Note: the PDK is modified. The flow below ran on ASAP7 with modified .lib files, in which the cells' delays, pin capacitances and power were randomly rescaled. The results are therefore not those of the original ASAP7. The other PDK files (.lef, .gds, wire RC) are unchanged.

$ cat src/rtl/line_burst_ctrl.sv
// rtl/line_burst_ctrl.sv - cache-line refill/writeback burst sequencer for the sram-to-AXI bridge
module line_burst_ctrl #(
    parameter int LINE_WORDS = 8,
    parameter int IDXW       = $clog2(LINE_WORDS)
) (
    input  logic            clk,
    input  logic            resetn,
    input  logic            rd_req,
    input  logic [31:0]     rd_addr,
    output logic [31:0]     rd_word,
    output logic            rd_word_valid,
    output logic [IDXW-1:0] rd_word_idx,
    output logic            rd_done,
    input  logic            wr_req,
    input  logic [31:0]     wr_addr,
    output logic [IDXW-1:0] wr_data_idx,
    input  logic [31:0]     wr_data,
    output logic            wr_done,
    output logic            busy,
    output logic [3:0]      reqType,
    output logic            req,
    output logic            wr,
    output logic [1:0]      size,
    output logic [31:0]     addr,
    output logic [31:0]     sram_wdata,
    input  logic [31:0]     sram_rdata,
    input  logic            addr_ok,
    input  logic            data_ok,
    input  logic            wb_ok,
    output logic [7:0]      burst_len,
    output logic [2:0]      burst_size,
    output logic [1:0]      burst_type,
    output logic            burst_wlast,
    output logic            addr_awvalid
);

    typedef enum logic [2:0] {
        IDLE    = 3'd0,
        RD_ADDR = 3'd1,
        RD_DATA = 3'd2,
        WR_ADDR = 3'd3,
        WR_DATA = 3'd4,
        WR_RESP = 3'd5
    } state_t;

    localparam logic [IDXW-1:0] LAST_IDX  = IDXW'(LINE_WORDS - 1);
    localparam logic [31:0]     LINE_MASK = ~32'(LINE_WORDS * 4 - 1);

    state_t          state_q;
    state_t          state_d;
    logic [IDXW-1:0] cnt_q;
    logic [31:0]     addr_q;
    logic            last;

    assign last = (cnt_q == LAST_IDX);

    always_ff @(posedge clk or negedge resetn) begin
        if (!resetn) begin
            state_q <= IDLE;
            cnt_q   <= '0;
            addr_q  <= '0;
        end else begin
            state_q <= state_d;
            if (state_q == IDLE) begin
                // Writeback wins so the victim leaves before the refill overwrites its slot
                if (wr_req) begin
                    addr_q <= wr_addr & LINE_MASK;
                    cnt_q  <= '0;
                end else if (rd_req) begin
                    addr_q <= rd_addr & LINE_MASK;
                    cnt_q  <= '0;
                end
            end else if ((state_q == RD_DATA || state_q == WR_DATA) && data_ok) begin
                cnt_q <= cnt_q + 1'b1;
            end
        end
    end

    always_comb begin
        state_d = state_q;
        case (state_q)
            IDLE: begin
                if (wr_req)      state_d = WR_ADDR;
                else if (rd_req) state_d = RD_ADDR;
            end
            RD_ADDR: if (addr_ok)         state_d = RD_DATA;
            RD_DATA: if (data_ok && last) state_d = IDLE;
            WR_ADDR: if (addr_ok)         state_d = WR_DATA;
            WR_DATA: if (data_ok && last) state_d = WR_RESP;
            WR_RESP: if (wb_ok)           state_d = IDLE;
            default:                      state_d = IDLE;
        endcase
    end

    always_comb begin
        req           = 1'b0;
        wr            = 1'b0;
        addr_awvalid  = 1'b0;
        burst_wlast   = 1'b0;
        rd_word_valid = 1'b0;
        rd_done       = 1'b0;
        wr_done       = 1'b0;
        case (state_q)
            RD_ADDR: req = 1'b1;
            RD_DATA: begin
                rd_word_valid = data_ok;
                rd_done       = data_ok && last;
            end
            WR_ADDR: begin
                addr_awvalid = 1'b1;
                wr           = 1'b1;
            end
            WR_DATA: begin
                req         = 1'b1;
                wr          = 1'b1;
                burst_wlast = last;
            end
            // wr stays high here: the bridge only honours wb_ok while wr is set
            WR_RESP: begin
                wr      = 1'b1;
                wr_done = wb_ok;
            end
            default: ;
        endcase
    end

    assign busy        = (state_q != IDLE);
    assign addr        = addr_q;
    assign rd_word     = sram_rdata;
    assign rd_word_idx = cnt_q;
    assign wr_data_idx = cnt_q;
    assign sram_wdata  = wr_data;
    assign reqType     = 4'b0000;
    assign size        = 2'b10;
    assign burst_len   = 8'(LINE_WORDS - 1);
    assign burst_size  = 3'b010;
    assign burst_type  = 2'b01;

endmodule
$ cat config.mk
export PLATFORM = asap7
export DESIGN_NAME = line_burst_ctrl
export DESIGN_NICKNAME = d
export VERILOG_FILES = /design/src/rtl/line_burst_ctrl.sv
export SDC_FILE = /design/constraint.sdc
export NUM_CORES = 1
export LEC_CHECK = 0
export ABC_AREA = 1
export BUFFER_PORTS_ARGS = -buffer_cell BUFx2_ASAP7_75t_R
export CAP_MARGIN = 20
export CORE_ASPECT_RATIO = 1.1
export CORE_MARGIN = 1.2
export CORE_UTILIZATION = 40
export CORNER = TC
export DETAILED_ROUTE_END_ITERATION = 6
export PLACE_DENSITY = 0.81
export RECOVER_POWER = 50
export SLEW_MARGIN = 5
export SYNTH_ARGS = -nofsm -noshare
export SYNTH_HDL_FRONTEND = slang
export SYNTH_SLANG_ARGS = --single-unit
export TC_NLDM_LIB_FILES = /design/modified/asap7sc7p5t_AO_RVT_TT_nldm_211120.lib /design/modified/asap7sc7p5t_INVBUF_RVT_TT_nldm_220122.lib /design/modified/asap7sc7p5t_OA_RVT_TT_nldm_211120.lib /design/modified/asap7sc7p5t_SIMPLE_RVT_TT_nldm_211120.lib /design/modified/asap7sc7p5t_SEQ_RVT_TT_nldm_220123.lib
$ cat constraint.sdc
# times in ps, capacitances in fF
create_clock -name clk -period 577 [get_ports clk]
set_input_delay 28.85 -clock clk [delete_from_list [all_inputs] [get_ports clk]]
set_output_delay 28.85 -clock clk [all_outputs]
set_load 0.5 [all_outputs]
$ cat asap7_excerpts/config.mk
# Excerpt of asap7/config.mk
# The design's config.mk overrides what is set with ?=.
export DONT_USE_CELLS          = *x1p*_ASAP7* *xp*_ASAP7*
export DONT_USE_CELLS          += SDF* ICG*
export MIN_ROUTING_LAYER       ?= M2
export MIN_CLK_ROUTING_LAYER   ?= M4
export MAX_ROUTING_LAYER       ?= M7
$ cat asap7_excerpts/tech.lef
# Excerpt of asap7/lef/asap7_tech_1x_201209.lef
LAYER M2
  TYPE ROUTING ;
  DIRECTION HORIZONTAL ;
  WIDTH 0.018 ;
  PITCH 0.045 0.036 ;
END M2
LAYER M3
  TYPE ROUTING ;
  DIRECTION VERTICAL ;
  PITCH 0.036 ;
  WIDTH 0.018 ;
END M3
LAYER M4
  TYPE ROUTING ;
  DIRECTION HORIZONTAL ;
  PITCH 0.048 ;
  WIDTH 0.024 ;
END M4
LAYER M5
  TYPE ROUTING ;
  DIRECTION VERTICAL ;
  PITCH 0.048 ;
  WIDTH 0.024 ;
END M5
LAYER M6
  TYPE ROUTING ;
  DIRECTION HORIZONTAL ;
  PITCH 0.064 ;
  WIDTH 0.032 ;
END M6
LAYER M7
  TYPE ROUTING ;
  DIRECTION VERTICAL ;
  PITCH 0.064 ;
  WIDTH 0.032 ;
  TYPE ROUTING ;
  DIRECTION VERTICAL ;
END M7
# Excerpt of asap7/lef/asap7sc7p5t_28_R_1x_220121a.lef
SITE asap7sc7p5t
  CLASS CORE ;
  SIZE 0.054 BY 0.270 ;
END asap7sc7p5t
$ cat asap7_excerpts/setRC.tcl
# Excerpt of asap7/setRC.tcl
# kohm/um and fF/um, for estimates until the routed wires are extracted.
set_layer_rc -layer M2 -resistance 4.62311E-02 -capacitance 1.84542E-01
set_layer_rc -layer M3 -resistance 3.63251E-02 -capacitance 1.53955E-01
set_layer_rc -layer M4 -resistance 2.03083E-02 -capacitance 1.89434E-01
set_layer_rc -layer M5 -resistance 1.93005E-02 -capacitance 1.71593E-01
set_layer_rc -layer M6 -resistance 1.18619E-02 -capacitance 1.76146E-01
set_layer_rc -layer M7 -resistance 1.25311E-02 -capacitance 1.47030E-01
set_wire_rc -signal -resistance 3.23151E-02 -capacitance 1.73323E-01
set_wire_rc -clock -resistance 5.13971E-02 -capacitance 1.44549E-01
$ cat asap7_excerpts/modified/cells.lib
/* modified .lib: these are not the original PDK's values */
/* Excerpt of the modified library that the flow read. Cells: for some kinds of gate, the type with
   the most total area after synthesis of the first run. Some cells of the worst setup path after
   layout of the first run are included. Some of that path's arcs have their delay table, with only
   the index points near the path's slews and loads. Of an arc's conditions, only those that set its
   delay on the path are kept. Further tables are examples, with their first few index points only.
   All files have the units and conditions of the first. Everything else is left out. */
/* /design/modified/asap7sc7p5t_AO_RVT_TT_nldm_211120.lib (modified) */
library (asap7sc7p5t_AO_RVT_TT_nldm_211120) {
  delay_model : table_lookup;
  capacitive_load_unit (1,ff);
  leakage_power_unit : "1pW";
  time_unit : "1ps";
  voltage_unit : "1V";
  nom_voltage : 0.7;
  lu_table_template (delay_template_7x7_x1) {
    variable_1 : input_net_transition;
    variable_2 : total_output_net_capacitance;
  }
  cell (AO21x1_ASAP7_75t_R) {
    area : 0.08748;
    leakage_power () {
      value : 76.4398;
    }
    pin (Y) {
      direction : output;
      function : "(A1 * A2) + (B)";
      max_capacitance : 46.08;
      timing () {
        related_pin : "B";
        timing_sense : positive_unate;
        timing_type : combinational;
        when : "(!A1 * A2)";
        cell_fall (delay_template_7x7_x1) {
          index_1 ("20, 40");
          index_2 ("0.72, 1.44");
          values ( \
            "35.4491, 39.814", \
            "41.676, 46.1881" \
          );
        }
      }
    }
    pin (A1) {
      direction : input;
      capacitance : 0.528224;
    }
    pin (A2) {
      direction : input;
      capacitance : 0.541519;
    }
    pin (B) {
      direction : input;
      capacitance : 0.5422;
    }
  }
}
/* /design/modified/asap7sc7p5t_INVBUF_RVT_TT_nldm_220122.lib (modified) */
library (asap7sc7p5t_INVBUF_RVT_TT_nldm_211120) {
  lu_table_template (delay_template_7x7_x1) {
    variable_1 : input_net_transition;
    variable_2 : total_output_net_capacitance;
  }
  power_lut_template (power_template_7x7_x1) {
    variable_1 : input_transition_time;
    variable_2 : total_output_net_capacitance;
  }
  cell (BUFx2_ASAP7_75t_R) {
    area : 0.0729;
    leakage_power () {
      value : 72.3058;
    }
    pin (Y) {
      direction : output;
      function : "A";
      max_capacitance : 92.16;
      timing () {
        related_pin : "A";
        timing_sense : positive_unate;
        timing_type : combinational;
        cell_fall (delay_template_7x7_x1) {
          index_1 ("10, 20");
          index_2 ("1.44, 2.88, 5.76");
          values ( \
            "19.3481, 22.2957, 27.3486", \
            "22.8809, 25.7463, 30.7349" \
          );
        }
      }
      internal_power () {
        related_pin : "A";
        rise_power (power_template_7x7_x1) {
          index_1 ("5, 10, 20");
          index_2 ("1.44, 2.88, 5.76");
          values ( \
            "0.128607, 0.134757, 0.140311", \
            "0.12591, 0.131549, 0.137838", \
            "0.120295, 0.123895, 0.127933" \
          );
        }
      }
    }
    pin (A) {
      direction : input;
      capacitance : 0.411395;
    }
  }
  cell (INVx1_ASAP7_75t_R) {
    area : 0.04374;
    leakage_power () {
      value : 37.3459;
    }
    pin (Y) {
      direction : output;
      function : "!A";
      max_capacitance : 46.08;
      timing () {
        related_pin : "A";
        timing_sense : negative_unate;
        timing_type : combinational;
        cell_fall (delay_template_7x7_x1) {
          index_1 ("20, 40, 80, 160");
          index_2 ("1.44, 2.88, 5.76");
          values ( \
            "16.4504, 22.6341, 34.0673", \
            "21.9218, 30.2373, 43.1103", \
            "29.173, 40.8318, 57.9853", \
            "38.4238, 54.5696, 78.3858" \
          );
        }
      }
    }
    pin (A) {
      direction : input;
      capacitance : 0.570334;
    }
  }
}
/* /design/modified/asap7sc7p5t_OA_RVT_TT_nldm_211120.lib (modified) */
library (asap7sc7p5t_OA_RVT_TT_nldm_211120) {
  lu_table_template (delay_template_7x7_x1) {
    variable_1 : input_net_transition;
    variable_2 : total_output_net_capacitance;
  }
  cell (OA21x2_ASAP7_75t_R) {
    area : 0.10206;
    leakage_power () {
      value : 170.709;
    }
    pin (Y) {
      direction : output;
      function : "(A1 * B) + (A2 * B)";
      max_capacitance : 92.16;
      timing () {
        related_pin : "A1";
        timing_sense : positive_unate;
        timing_type : combinational;
        cell_rise (delay_template_7x7_x1) {
          index_1 ("5, 10, 20");
          index_2 ("1.44, 2.88");
          values ( \
            "26.504, 31.138", \
            "28.415, 33.0459", \
            "32.5745, 37.1351" \
          );
        }
      }
    }
    pin (A1) {
      direction : input;
      capacitance : 0.427107;
    }
    pin (A2) {
      direction : input;
      capacitance : 0.450366;
    }
    pin (B) {
      direction : input;
      capacitance : 0.440944;
    }
  }
}
/* /design/modified/asap7sc7p5t_SIMPLE_RVT_TT_nldm_211120.lib (modified) */
library (asap7sc7p5t_SIMPLE_RVT_TT_nldm_211120) {
  lu_table_template (delay_template_7x7_x1) {
    variable_1 : input_net_transition;
    variable_2 : total_output_net_capacitance;
  }
  power_lut_template (power_template_7x7_x1) {
    variable_1 : input_transition_time;
    variable_2 : total_output_net_capacitance;
  }
  cell (AND2x4_ASAP7_75t_R) {
    area : 0.1458;
    leakage_power () {
      value : 230.671;
    }
    pin (Y) {
      direction : output;
      function : "(A * B)";
      max_capacitance : 184.32;
      timing () {
        related_pin : "A";
        timing_sense : positive_unate;
        timing_type : combinational;
        cell_rise (delay_template_7x7_x1) {
          index_1 ("5, 10, 20");
          index_2 ("2.88, 5.76, 11.52");
          values ( \
            "23.0641, 27.4116, 35.0058", \
            "24.5296, 28.8858, 36.4799", \
            "27.2729, 31.612, 39.2157" \
          );
        }
      }
    }
    pin (A) {
      direction : input;
      capacitance : 1.07396;
    }
    pin (B) {
      direction : input;
      capacitance : 1.03574;
    }
  }
  cell (NAND2x1_ASAP7_75t_R) {
    area : 0.08748;
    leakage_power () {
      value : 53.8289;
    }
    pin (Y) {
      direction : output;
      function : "(!A) + (!B)";
      max_capacitance : 46.08;
      timing () {
        related_pin : "A";
        timing_sense : negative_unate;
        timing_type : combinational;
        cell_rise (delay_template_7x7_x1) {
          index_1 ("20, 40, 80");
          index_2 ("1.44, 2.88");
          values ( \
            "15.7538, 20.654", \
            "21.2691, 27.002", \
            "29.2719, 36.9198" \
          );
        }
      }
      internal_power () {
        related_pin : "B";
        rise_power (power_template_7x7_x1) {
          index_1 ("5, 10, 20");
          index_2 ("0.72, 1.44");
          values ( \
            "0.102764, 0.106852", \
            "0.0987215, 0.101924", \
            "0.0947221, 0.0971591" \
          );
        }
      }
    }
    pin (A) {
      direction : input;
      capacitance : 0.861459;
    }
    pin (B) {
      direction : input;
      capacitance : 0.861588;
    }
  }
  cell (NOR2x1_ASAP7_75t_R) {
    area : 0.08748;
    leakage_power () {
      value : 39.3901;
    }
    pin (Y) {
      direction : output;
      function : "(!A * !B)";
      max_capacitance : 46.08;
      timing () {
        related_pin : "A";
        timing_sense : negative_unate;
        timing_type : combinational;
        cell_rise (delay_template_7x7_x1) {
          index_1 ("5, 10, 20");
          index_2 ("0.72, 1.44, 2.88");
          values ( \
            "12.5348, 16.324, 23.7889", \
            "14.5655, 18.3847, 25.8884", \
            "17.7898, 22.0395, 29.5834" \
          );
        }
      }
    }
    pin (A) {
      direction : input;
      capacitance : 0.75102;
    }
    pin (B) {
      direction : input;
      capacitance : 0.762885;
    }
  }
  cell (TIEHIx1_ASAP7_75t_R) {
    area : 0.04374;
    leakage_power () {
      value : 0.648856;
    }
    pin (H) {
      direction : output;
      function : "1";
    }
  }
  cell (XOR2x2_ASAP7_75t_R) {
    area : 0.16038;
    leakage_power () {
      value : 153.149;
    }
    pin (Y) {
      direction : output;
      function : "(A * !B) + (!A * B)";
      max_capacitance : 92.16;
      timing () {
        related_pin : "A";
        timing_sense : positive_unate;
        timing_type : combinational;
        when : "!B";
        cell_rise (delay_template_7x7_x1) {
          index_1 ("5, 10, 20");
          index_2 ("1.44, 2.88, 5.76");
          values ( \
            "31.3564, 36.6743, 45.7883", \
            "32.9984, 38.3127, 47.4265", \
            "36.0431, 41.3326, 50.4147" \
          );
        }
      }
    }
    pin (A) {
      direction : input;
      capacitance : 0.644586;
    }
    pin (B) {
      direction : input;
      capacitance : 0.680422;
    }
  }
}
/* /design/modified/asap7sc7p5t_SEQ_RVT_TT_nldm_220123.lib (modified) */
library (asap7sc7p5t_SEQ_RVT_TT_nldm_220123) {
  lu_table_template (delay_template_7x7) {
    variable_1 : input_net_transition;
    variable_2 : total_output_net_capacitance;
  }
  power_lut_template (passive_power_template_7x1) {
    variable_1 : input_transition_time;
  }
  cell (DFFASRHQNx1_ASAP7_75t_R) {
    area : 0.37908;
    leakage_power () {
      value : 161.591;
    }
    pin (QN) {
      direction : output;
      function : "IQN";
      max_capacitance : 46.08;
      timing () {
        related_pin : "CLK";
        timing_sense : non_unate;
        timing_type : rising_edge;
        cell_rise (delay_template_7x7) {
          index_1 ("20, 40");
          index_2 ("2.88, 5.76, 11.52, 23.04");
          values ( \
            "63.7854, 76.6193, 98.7314, 140.452", \
            "68.8579, 81.6953, 103.785, 145.649" \
          );
        }
      }
    }
    pin (CLK) {
      direction : input;
      capacitance : 0.425867;
      internal_power () {
        when : "(!D * !RESETN * !SETN * !QN)";
        rise_power (passive_power_template_7x1) {
          index_1 ("5, 10, 20");
          values ( \
            "0.170889, 0.169029, 0.165906" \
          );
        }
      }
    }
    pin (D) {
      direction : input;
      capacitance : 0.516745;
    }
    pin (RESETN) {
      direction : input;
      capacitance : 0.680607;
    }
    pin (SETN) {
      direction : input;
      capacitance : 0.993094;
    }
    ff (IQN,IQNN) {
      clear : "!SETN";
      clocked_on : "CLK";
      next_state : "!D";
      preset : "!RESETN";
    }
  }
}
# results with the modified .lib
# After elaboration in Yosys (flattened, before gate mapping)
# Cells that the tools add are included.
[op_classes] addsub=1 multipliers=0 n_div=0 magnitude_cmp=0 n_eq_ne=12 n_shift=0 muxes=21 bitwise=0 n_reduce_logical=12
[op_table] op="32-bit 2-to-1 mux" n=2
[op_table] op="3-bit 2-to-1 mux" n=11
[op_table] op="3-bit one-hot mux with 6 select lines" n=1
[op_table] op="3-bit equality test, second input constant" n=3
[op_table] op="1-bit 2-to-1 mux" n=7
[op_table] op="3-bit by 2-bit equality test with 1-bit output, second input constant" n=2
[op_table] op="2-bit != test, second input constant" n=3
[op_table] op="6-bit AND reduction" n=1
[op_table] op="2-bit by 1-bit != test with 1-bit output, second input constant" n=2
[op_table] op="2-bit AND reduction" n=2
[op_table] op="2-bit nonzero test" n=2
[op_table] op="3-bit by 1-bit adder with 3-bit output, second input constant" n=1
[op_table] op="3-bit by 1-bit equality test with 1-bit output, second input constant" n=1
[op_table] op="3-bit zero test" n=1
[op_table] op="3-bit != test, second input constant" n=1
[op_table] op="3-bit nonzero test" n=1
[op_table] op="3-bit OR reduction" n=1
[op_table] op="1-bit logical AND" n=2
[op_table] op="2-bit OR reduction" n=1
[op_table] op="1-bit logical OR" n=1
[word_totals] ff_bits=38 latchBits=0 ramBits=0 mem_bits_ro=0 inputBits=135 out_inout_bits=129 wordCells=49 mem_count=0

# Longest topological paths before layout
# Gate-level depths: netlist of the first run.
[logic_depth] ltp_word=5 mapped_depth=10

# Least setup slack after synthesis of the first run
# No wires, ideal clock.
[synth_path] path_type="reg2reg" startpoint="reg state_q[1]" endpoint="reg state_q[1]" setup_ps=20.3 arrival_ps=210.7 required_time_ps=556.7 path_slack_ps=346.0 stages_incl_launch_ff=8 period_less_slack_ps=231.0 cell_sequence="DFFASRHQNx1 > INVx1 > NAND3x1 > NAND2x1 > NAND2x1 > INVx1 > OAI21x1 > NAND2x1"
[synth_between] elab_chain_len=3 elab_cells_between_ends=14 classes_between="eq/ne (11); mux (1); reduce/logical (2)"
[synth_rtl] element="start, declared" line_no="49" rtl="state_t state_q;"
[synth_rtl] element="start signal, assigned" line_no="63" rtl="state_q <= state_d;"
[synth_rtl] element="3-bit equality test (tied with other cells)" line_no="81" rtl="case (state_q)"
[synth_rtl] element="2-bit by 1-bit != test with 1-bit output (no source line) (tied with other cells)"
[synth_rtl] element="6-bit AND reduction (no source line)"
# Several ways; a longest one is shown, not always the timed one.
# A chain may end at the register's enable or synchronous reset.

# Worst setup path in the final report of the first run
[layout_path] startpoint="reg state_q[2]" endpoint="out req"
[layout_between] elab_chain_len=3 elab_cells_between_ends=4 classes_between="eq/ne (2); mux (1); reduce/logical (1)"
[layout_rtl] element="3-bit equality test / 3-bit by 1-bit equality test with 1-bit output (equally long branches)" line_no="103" rtl="case (state_q)"
[layout_rtl] element="2-bit OR reduction (no source line) (*)"
[layout_rtl] element="1-bit 2-to-1 mux (*)" line_no="103"
[layout_rtl] element="end, declared" line_no="21" rtl="output logic req,"
# Every way passes the cells marked *; elsewhere a longest branch is shown, timed or not.

# Cells and area after synthesis of the first run, for the excerpt's cell types
[synth_cells_by_type] cell="DFFASRHQNx1" n=33 total_area_um2=12.510
[synth_cells_by_type] cell="BUFx2" n=95 total_area_um2=6.926
[synth_cells_by_type] cell="NAND2x1" n=69 total_area_um2=6.036
[synth_cells_by_type] cell="INVx1" n=69 total_area_um2=3.018
[synth_cells_by_type] cell="OA21x2" n=27 total_area_um2=2.756
[synth_cells_by_type] cell="AO21x1" n=29 total_area_um2=2.537
[synth_cells_by_type] cell="NOR2x1" n=7 total_area_um2=0.612
[synth_cells_by_type] cell="XOR2x2" n=2 total_area_um2=0.321
[synth_cells_by_type] cell="AND2x4" n=1 total_area_um2=0.146
[synth_cells_by_type] cell="TIEHIx1" n=1 total_area_um2=0.044
[synth_cells_by_type] cell="other types (14)" n=34 total_area_um2=4.738
[synth_cells_by_type] cell="total" n=367 total_area_um2=39.643

# Cell delays on the worst setup path of the routed design of the first run
# Extracted parasitics: loads include the wires, and delays are computed at the effective capacitance, not at the whole load.
[layout_path_start] path_type="reg2out" launch_clk_at_ps=47.2
[layout_arcs] cell="DFFASRHQNx1" arc="CLK to QN" edges="rise to rise" wire_delay_in_ps=0.0 input_transition_ps=29.4 fanout=8 load_cap_fF=8.24 cell_delay_ps=87.8
[layout_arcs] cell="INVx1" arc="A to Y" edges="rise to fall" wire_delay_in_ps=1.5 input_transition_ps=79.4 fanout=4 load_cap_fF=3.99 cell_delay_ps=47.2
[layout_arcs] cell="NAND2x1" arc="A to Y" edges="fall to rise" wire_delay_in_ps=0.1 input_transition_ps=56.9 fanout=3 load_cap_fF=2.44 cell_delay_ps=29.1
[layout_arcs] cell="INVx1" arc="A to Y" edges="rise to fall" wire_delay_in_ps=0.1 input_transition_ps=32.0 fanout=2 load_cap_fF=1.49 cell_delay_ps=20.0
[layout_arcs] cell="AO21x1" arc="B to Y" edges="fall to fall" wire_delay_in_ps=0.1 input_transition_ps=22.0 fanout=1 load_cap_fF=0.63 cell_delay_ps=35.5
[layout_arcs] cell="BUFx2" arc="A to Y" edges="fall to fall" wire_delay_in_ps=0.1 input_transition_ps=14.6 fanout=1 load_cap_fF=0.70 cell_delay_ps=19.5
[layout_path_end] arrival_ps=288.1 required_time_ps=548.2 path_slack_ps=260.1

# results with the modified .lib
==> run summary, run 1 <==
Skew final -> 4.903 ps
Initial Util -> 41.12%
Cell mode on critical path -> INVx1
Max-cap violation count -> 0
IO buf count -> 101
Number of global-route vias before repair -> 2795
Worst Tran Pin Value -> 247.4 ps
CTS H-Tree Depth -> 2
Post-route ant nets -> 0
Finish-stage setup viols -> 0
Max stage delay cell, worst path -> DFFASRHQNx1
Clk sinks -> 33
DIE WIDTH -> 11.89 um
Tot GR Track Use -> 6.217%
Nets -> 562
RSZ-0062 raised after global routing -> false
Critical path peak fanout -> 8
Area share of fa/ha/maj cells after synthesis -> 0%
Synthesized-area fraction occupied by and/or/nand/nor cells -> 23.94%
Total gr overflow -> 0
CTS root buf -> BUFx2
Netlist cell types -> 24
Ratio of cells with drive above 1 in the final layout -> 34.35%
Largest delay share family, worst path -> flip-flops
First DRT Iteration DRCs -> 28
CTS tree -> built
First-pass GRT wire length -> 1.226 mm
Routability cong. -> 0.5131
CP max stage delay -> 88 ps
Arr. time, crit path -> 288 ps
Setup bufs post-CTS -> 0
Post-synthesis sequential area ratio -> 31.56%
Via Count -> 2756
Cells after Synth -> 367
Hold Crit Class -> input pin to async pin
Setup tns final -> 0 ps
Min cycle time layout -> 316.9 ps
Status -> complete, no violations
CP Launch Type -> flop
Combinational family with the most area after synthesis -> buffers and inverters
CTS clock-pin slew for the worst setup and hold paths -> 29 ps
Seq cells post-synth -> 33
Xor/xnor share of the synthesized area -> 0.8091%
Antenna diodes -> 0
Final WL -> 788 um
Data required time of the worst path -> 548 ps
Final hold violations -> 0
Core area -> 96.40 um^2
Top-level port count -> 264
Cell Area, Synth -> 39.64 um^2
Worst Slack Setup Final -> 260.1 ps
Slew Viols, Final -> 0
Hold WS -> 1.825 ps
TritonRoute pass-1 iters -> 3
Avg Cell Area, Syn -> 0.1080 um^2
Leak pwr -> 17.51 nW
Fillers -> 533
Pwr dens -> 7409 nW/um^2
Multi-input gate area -> 15.57 um^2
Worst setup EP type -> primary output
Max Clk Rate -> 3155 MHz
CTS Hold Bufs -> 0
DP Wirelength -> 613.4 um
TritonCTS buffer count -> 5
Rows -> 38
Worst Path Buf+Inv -> 3
Peak VDD IR -> 2.220 mV
Drt drc -> 0
PostCTS Resize Cnt -> 0
Worst path cell trace -> INVx1 -> NAND2x1 -> INVx1 -> AO21x1 -> BUFx2
Largest net degree at the start of global routing -> 56
Total power -> 0.3266 mW
Post-route clock period utilization -> 54.93%
Slew headroom -> 22.67%
Clk Latency, worst-skew pair -> 47 ps
Dpl ws -> 213.0 ps
Clk buf depth -> 2
Compound-cell area share of the yosys netlist -> 14.53%
Die H -> 12.84 um
Drt via density -> 5.468
Die area -> 152.7 um^2
CP Class -> flop to primary output
Seq. cell area -> 12.51 um^2
Routed WL per cell -> 1.563 um
Yosys Warn Count -> 1
Layout Area Growth over Synthesis -> 11.18%
==> synth_stat cells <==
| master | number | area (um^2) |
|---|---|---|
| AND2x4 | 1 | 0.1458 |
| AND3x1 | 1 | 0.08748 |
| AND4x1 | 1 | 0.1021 |
| AO21x1 | 29 | 2.537 |
| BUFx12f | 2 | 0.5249 |
| BUFx2 | 95 | 6.926 |
| BUFx3 | 1 | 0.08748 |
| BUFx4f | 1 | 0.1166 |
| BUFx6f | 4 | 0.5832 |
| DFFASRHQNx1 | 33 | 12.51 |
| INVx1 | 69 | 3.018 |
| INVx2 | 1 | 0.05832 |
| INVx3 | 1 | 0.07290 |
| INVx4 | 1 | 0.08748 |
| NAND2x1 | 69 | 6.036 |
| NAND2x2 | 4 | 0.5832 |
| NAND3x1 | 12 | 1.925 |
| NOR2x1 | 7 | 0.6124 |
| OA211x2 | 1 | 0.1166 |
| OA21x2 | 27 | 2.756 |
| OAI21x1 | 3 | 0.3499 |
| TIEHIx1 | 1 | 0.04374 |
| TIELOx1 | 1 | 0.04374 |
| XOR2x2 | 2 | 0.3208 |
==> cell families (layout without fill, tap and decap cells) <==
group	after synthesis	count (layout)
buf+inv	175	181
simple gates	95	95
compound gates	60	60
flops	33	33
other cells	2	57
xor+xnor	2	2
==> cells in the final DEF (no fill, tap or decap) <==
cell type | netlist | layout
BUFx2 | 95 | 106
INVx1 | 69 | 69
NAND2x1 | 69 | 69
TIEHIx1 | 1 | 39
DFFASRHQNx1 | 33 | 33
AO21x1 | 29 | 29
OA21x2 | 27 | 27
TIELOx1 | 1 | 18
NAND3x1 | 12 | 12
NOR2x1 | 7 | 7
NAND2x2 | 4 | 4
OAI21x1 | 3 | 3
INVx3 | 1 | 2
XOR2x2 | 2 | 2
INVx4 | 1 | 1
AND3x1 | 1 | 1
AND4x1 | 1 | 1
AND2x4 | 1 | 1
OA211x2 | 1 | 1
INVx2 | 1 | 1
BUFx6f | 4 | 1
BUFx4 | 0 | 1
==> final timing paths <==
check,from,end,slack (ps),cells after the start
setup / recovery,state_q[2],req,260,5
max in group asynchronous,resetn,addr[6],545,1
setup reg to reg,state_q[0],addr[17],266,6
hold / removal,resetn,addr[15],2,1
min in group clk,wb_ok,state_q[0],11,4
hold reg to reg,addr[31],addr[31],66,2
==> power breakdown <==
| group | internal (mW) | total (mW) | switching [mW] |
|---|---|---|---|
| Clock | 0.0128 | 0.0344 | 0.0216 |
| Sequential | 0.0762 | 0.102 | 0.0262 |
| Combinational | 0.0883 | 0.190 | 0.101 |
==> registers in the layout, summed over array words and instances (netlist names) <==
register,count
state_q,3
rd_word_idx,3
addr,27
==> layer usage <==
| metal | wire length, um | vias up | GRT usage, % | part of all wire [%] |
|---|---|---|---|---|
| M5 | 90 | 52 | 4.116 | 11 |
| M1 | - | 1062 | - | - |
| M2 | 245 | 1317 | 11.24 | 31 |
| M6 | 11 | 2 | 1.045 | 1.4 |
| M7 | 0 | - | 0 | 0 |
| M3 | 348 | 178 | 12.04 | 44 |
| M4 | 91 | 145 | 2.717 | 12 |
==> stage by stage <==
| stage | area [um^2] | utilization [%] | std cells |
|---|---|---|---|
| after floorplan | 42.05 | - | 422 |
| after global placement | 43.39 | 45.01 | 496 |
| after detailed placement | 43.39 | 45.01 | 496 |
| after CTS | 44.08 | 45.72 | 504 |
| after global routing | 44.08 | 45.72 | 504 |
| final | 44.08 | 45.72 | 504 |
==> layout make-up <==
cell class | count | area share (%)
timing repair buffer | 101 | 16.71
tie | 57 | 5.657
inverter | 72 | 7.344
multi-input combinational | 157 | 35.33
tap | 76 | 5.028
sequential | 33 | 28.38
clock buffer | 7 | 1.389
clock inverter | 1 | 0.1654
No activity file was read; power rests on OpenSTA's default activity.
==> inputs of run 2 (changes only) <==
- CORE_UTILIZATION: 40 -> 37
- PLACE_DENSITY: 0.81 -> 0.79
- clock period: 577 -> 290 ps (I/O delays scaled with it)
# results with the modified .lib
==> run 2 against run 1 <==
Compared with the run above:
- via count is 0.91% higher
- core utilization down 2.1 points
- clock power rose by 99%
- design area rose by 1.8%
- worst hold slack gained 0.39 ps
- worst setup slack got worse by 240 ps
- critical path depth stayed put
- first-iteration DRC count is 11% higher
- sequential cell count did not move
- combinational power up 100%
- sequential share of layout area shrank 0.50 points
- critical path type unchanged
- largest cell class unchanged
- largest power group unchanged
==> run summary, run 2 (synthesized netlist as in run 1, its figures left out) <==
Worst Slack Setup Final -> 15.92 ps
DIE WIDTH -> 12.27 um
Pwr dens -> 14640 nW/um^2
Final hold violations -> 0
Peak VDD IR -> 3.608 mV
Final WL -> 776 um
Max Clk Rate -> 3649 MHz
Post-route clock period utilization -> 94.51%
Core area -> 102.9 um^2
Worst reg-to-reg setup slack -> 30 ps
M3 wire length -> 332 um
Final instance area -> 44.86 um^2
Worst Tran Pin Value -> 138.1 ps
Die area -> 162.6 um^2
Hold Crit Class -> input pin to async pin
Max reg flops -> 27
Largest net degree at the start of global routing -> 34
Clk sinks -> 33
Leak pwr -> 18.03 nW
Via Count -> 2781
Dpl ws -> 35.64 ps
Arr. time, crit path -> 260 ps
First-pass GRT wire length -> 1.243 mm
Data required time of the worst path -> 276 ps
Post-route ant nets -> 0
M2 WL -> 263 um
Worst setup EP type -> primary output
Clk Latency, worst-skew pair -> 47 ps
Drt drc -> 0
IO buf count -> 101
Setup crit start -> state_q[1]
Reg-to-Reg End -> addr[21]
Critical path peak fanout -> 5
Path depth of the worst reg2reg path -> 7
Routability cong. -> 0.5003
Setup tns final -> 0 ps
CP Class -> flop to primary output
TritonRoute pass-1 iters -> 2
Drt via density -> 5.411
CTS tree -> built
DP Wirelength -> 620.8 um
Die H -> 13.26 um
Fillers -> 576
Clk buf depth -> 2
Nets -> 570
Status -> complete, no violations
Hold WS -> 2.215 ps
Top-level port count -> 264
Slew Viols, Final -> 0
Rows -> 39
Wire length on M4 -> 86 um
Tot GR Track Use -> 5.829%
CTS H-Tree Depth -> 2
Commonest non-fill, non-tap cell in the layout -> BUFx2
Layout Area Growth over Synthesis -> 13.17%
Routed WL per cell -> 1.510 um
Top sig layer -> M6
Finish-stage setup viols -> 0
Skew final -> 4.120 ps
Initial Util -> 38.52%
Placed inst area -> 44.03 um^2
CP Launch Type -> flop
Min cycle time layout -> 274.1 ps
Ratio of cells with drive above 1 in the final layout -> 35.55%
Number of global-route vias before repair -> 2841
TritonCTS buffer count -> 5
Slew headroom -> 56.84%
Antenna diodes -> 0
Max-cap violation count -> 0
Total power -> 0.6569 mW
Total gr overflow -> 0
Most frequent cells in the layout -> BUFx2 (108), INVx1 (69), NAND2x1 (69)
CTS root buf -> BUFx2
Critical R2R Launch -> state_q[0]
RSZ-0062 raised after global routing -> false
First DRT Iteration DRCs -> 31
CTS clock-pin slew for the worst setup and hold paths -> 28 ps
==> run 2: cell types whose count changed in the layout (fill, tap and decap cells not counted), sizes merged <==
cell,delta
BUF,+8
==> run 2: worst max path at each step <==
| stage | to | cells after the start |
|---|---|---|
| floorplan | state_q[1] | 7 |
| global placement | addr[27] | 7 |
| detailed placement | addr[18] | 7 |
| CTS | wr | 5 |
| global route | wr | 5 |
| finish | wr | 5 |
==> run 2: worst max-delay path, stage by stage, from the launching register on <==
cell and delay, ps:
DFFASRHQNx1 76, INVx1 30, BUFx3 28, NOR2x1 21, AO21x1 37, BUFx2 19
==> run 2: power breakdown <==
group | internal [mW] | switching, mW
Combinational | 0.183 | 0.205
Sequential | 0.152 | 0.0494
Clock | 0.0255 | 0.0431
==> run 2: per-layer routing <==
layer | vias to the layer above | GRT usage (%)
M1 | 1078 | -
M3 | 192 | 10.68
M4 | 164 | 2.160
M2 | 1321 | 11.57
M7 | - | 0
M5 | 26 | 4.143
M6 | 0 | 0.5778
==> run 2: cell type report <==
class | count | area (um^2) | area share [%]
multi-input combinational | 157 | 15.57 | 34.71
sequential | 33 | 12.51 | 27.88
inverter | 72 | 3.237 | 7.215
clock buffer | 7 | 0.6124 | 1.365
tap | 78 | 2.274 | 5.070
clock inverter | 1 | 0.07290 | 0.1625
timing repair buffer | 109 | 8.092 | 18.04
tie | 57 | 2.493 | 5.557
==> run 2: per-stage QoR <==
step	std cells	util [%]
floorplan	422	-
global route	514	43.59
finish	514	43.59
detailed placement	504	42.78
global placement	504	42.78
CTS	514	43.59
==> run 2: timing repair <==
item	4_1_cts	5_1_grt
setup buffers	0	0
hold endpoints to repair	34	0
hold buffers	2	0
gates resized for setup	0	0
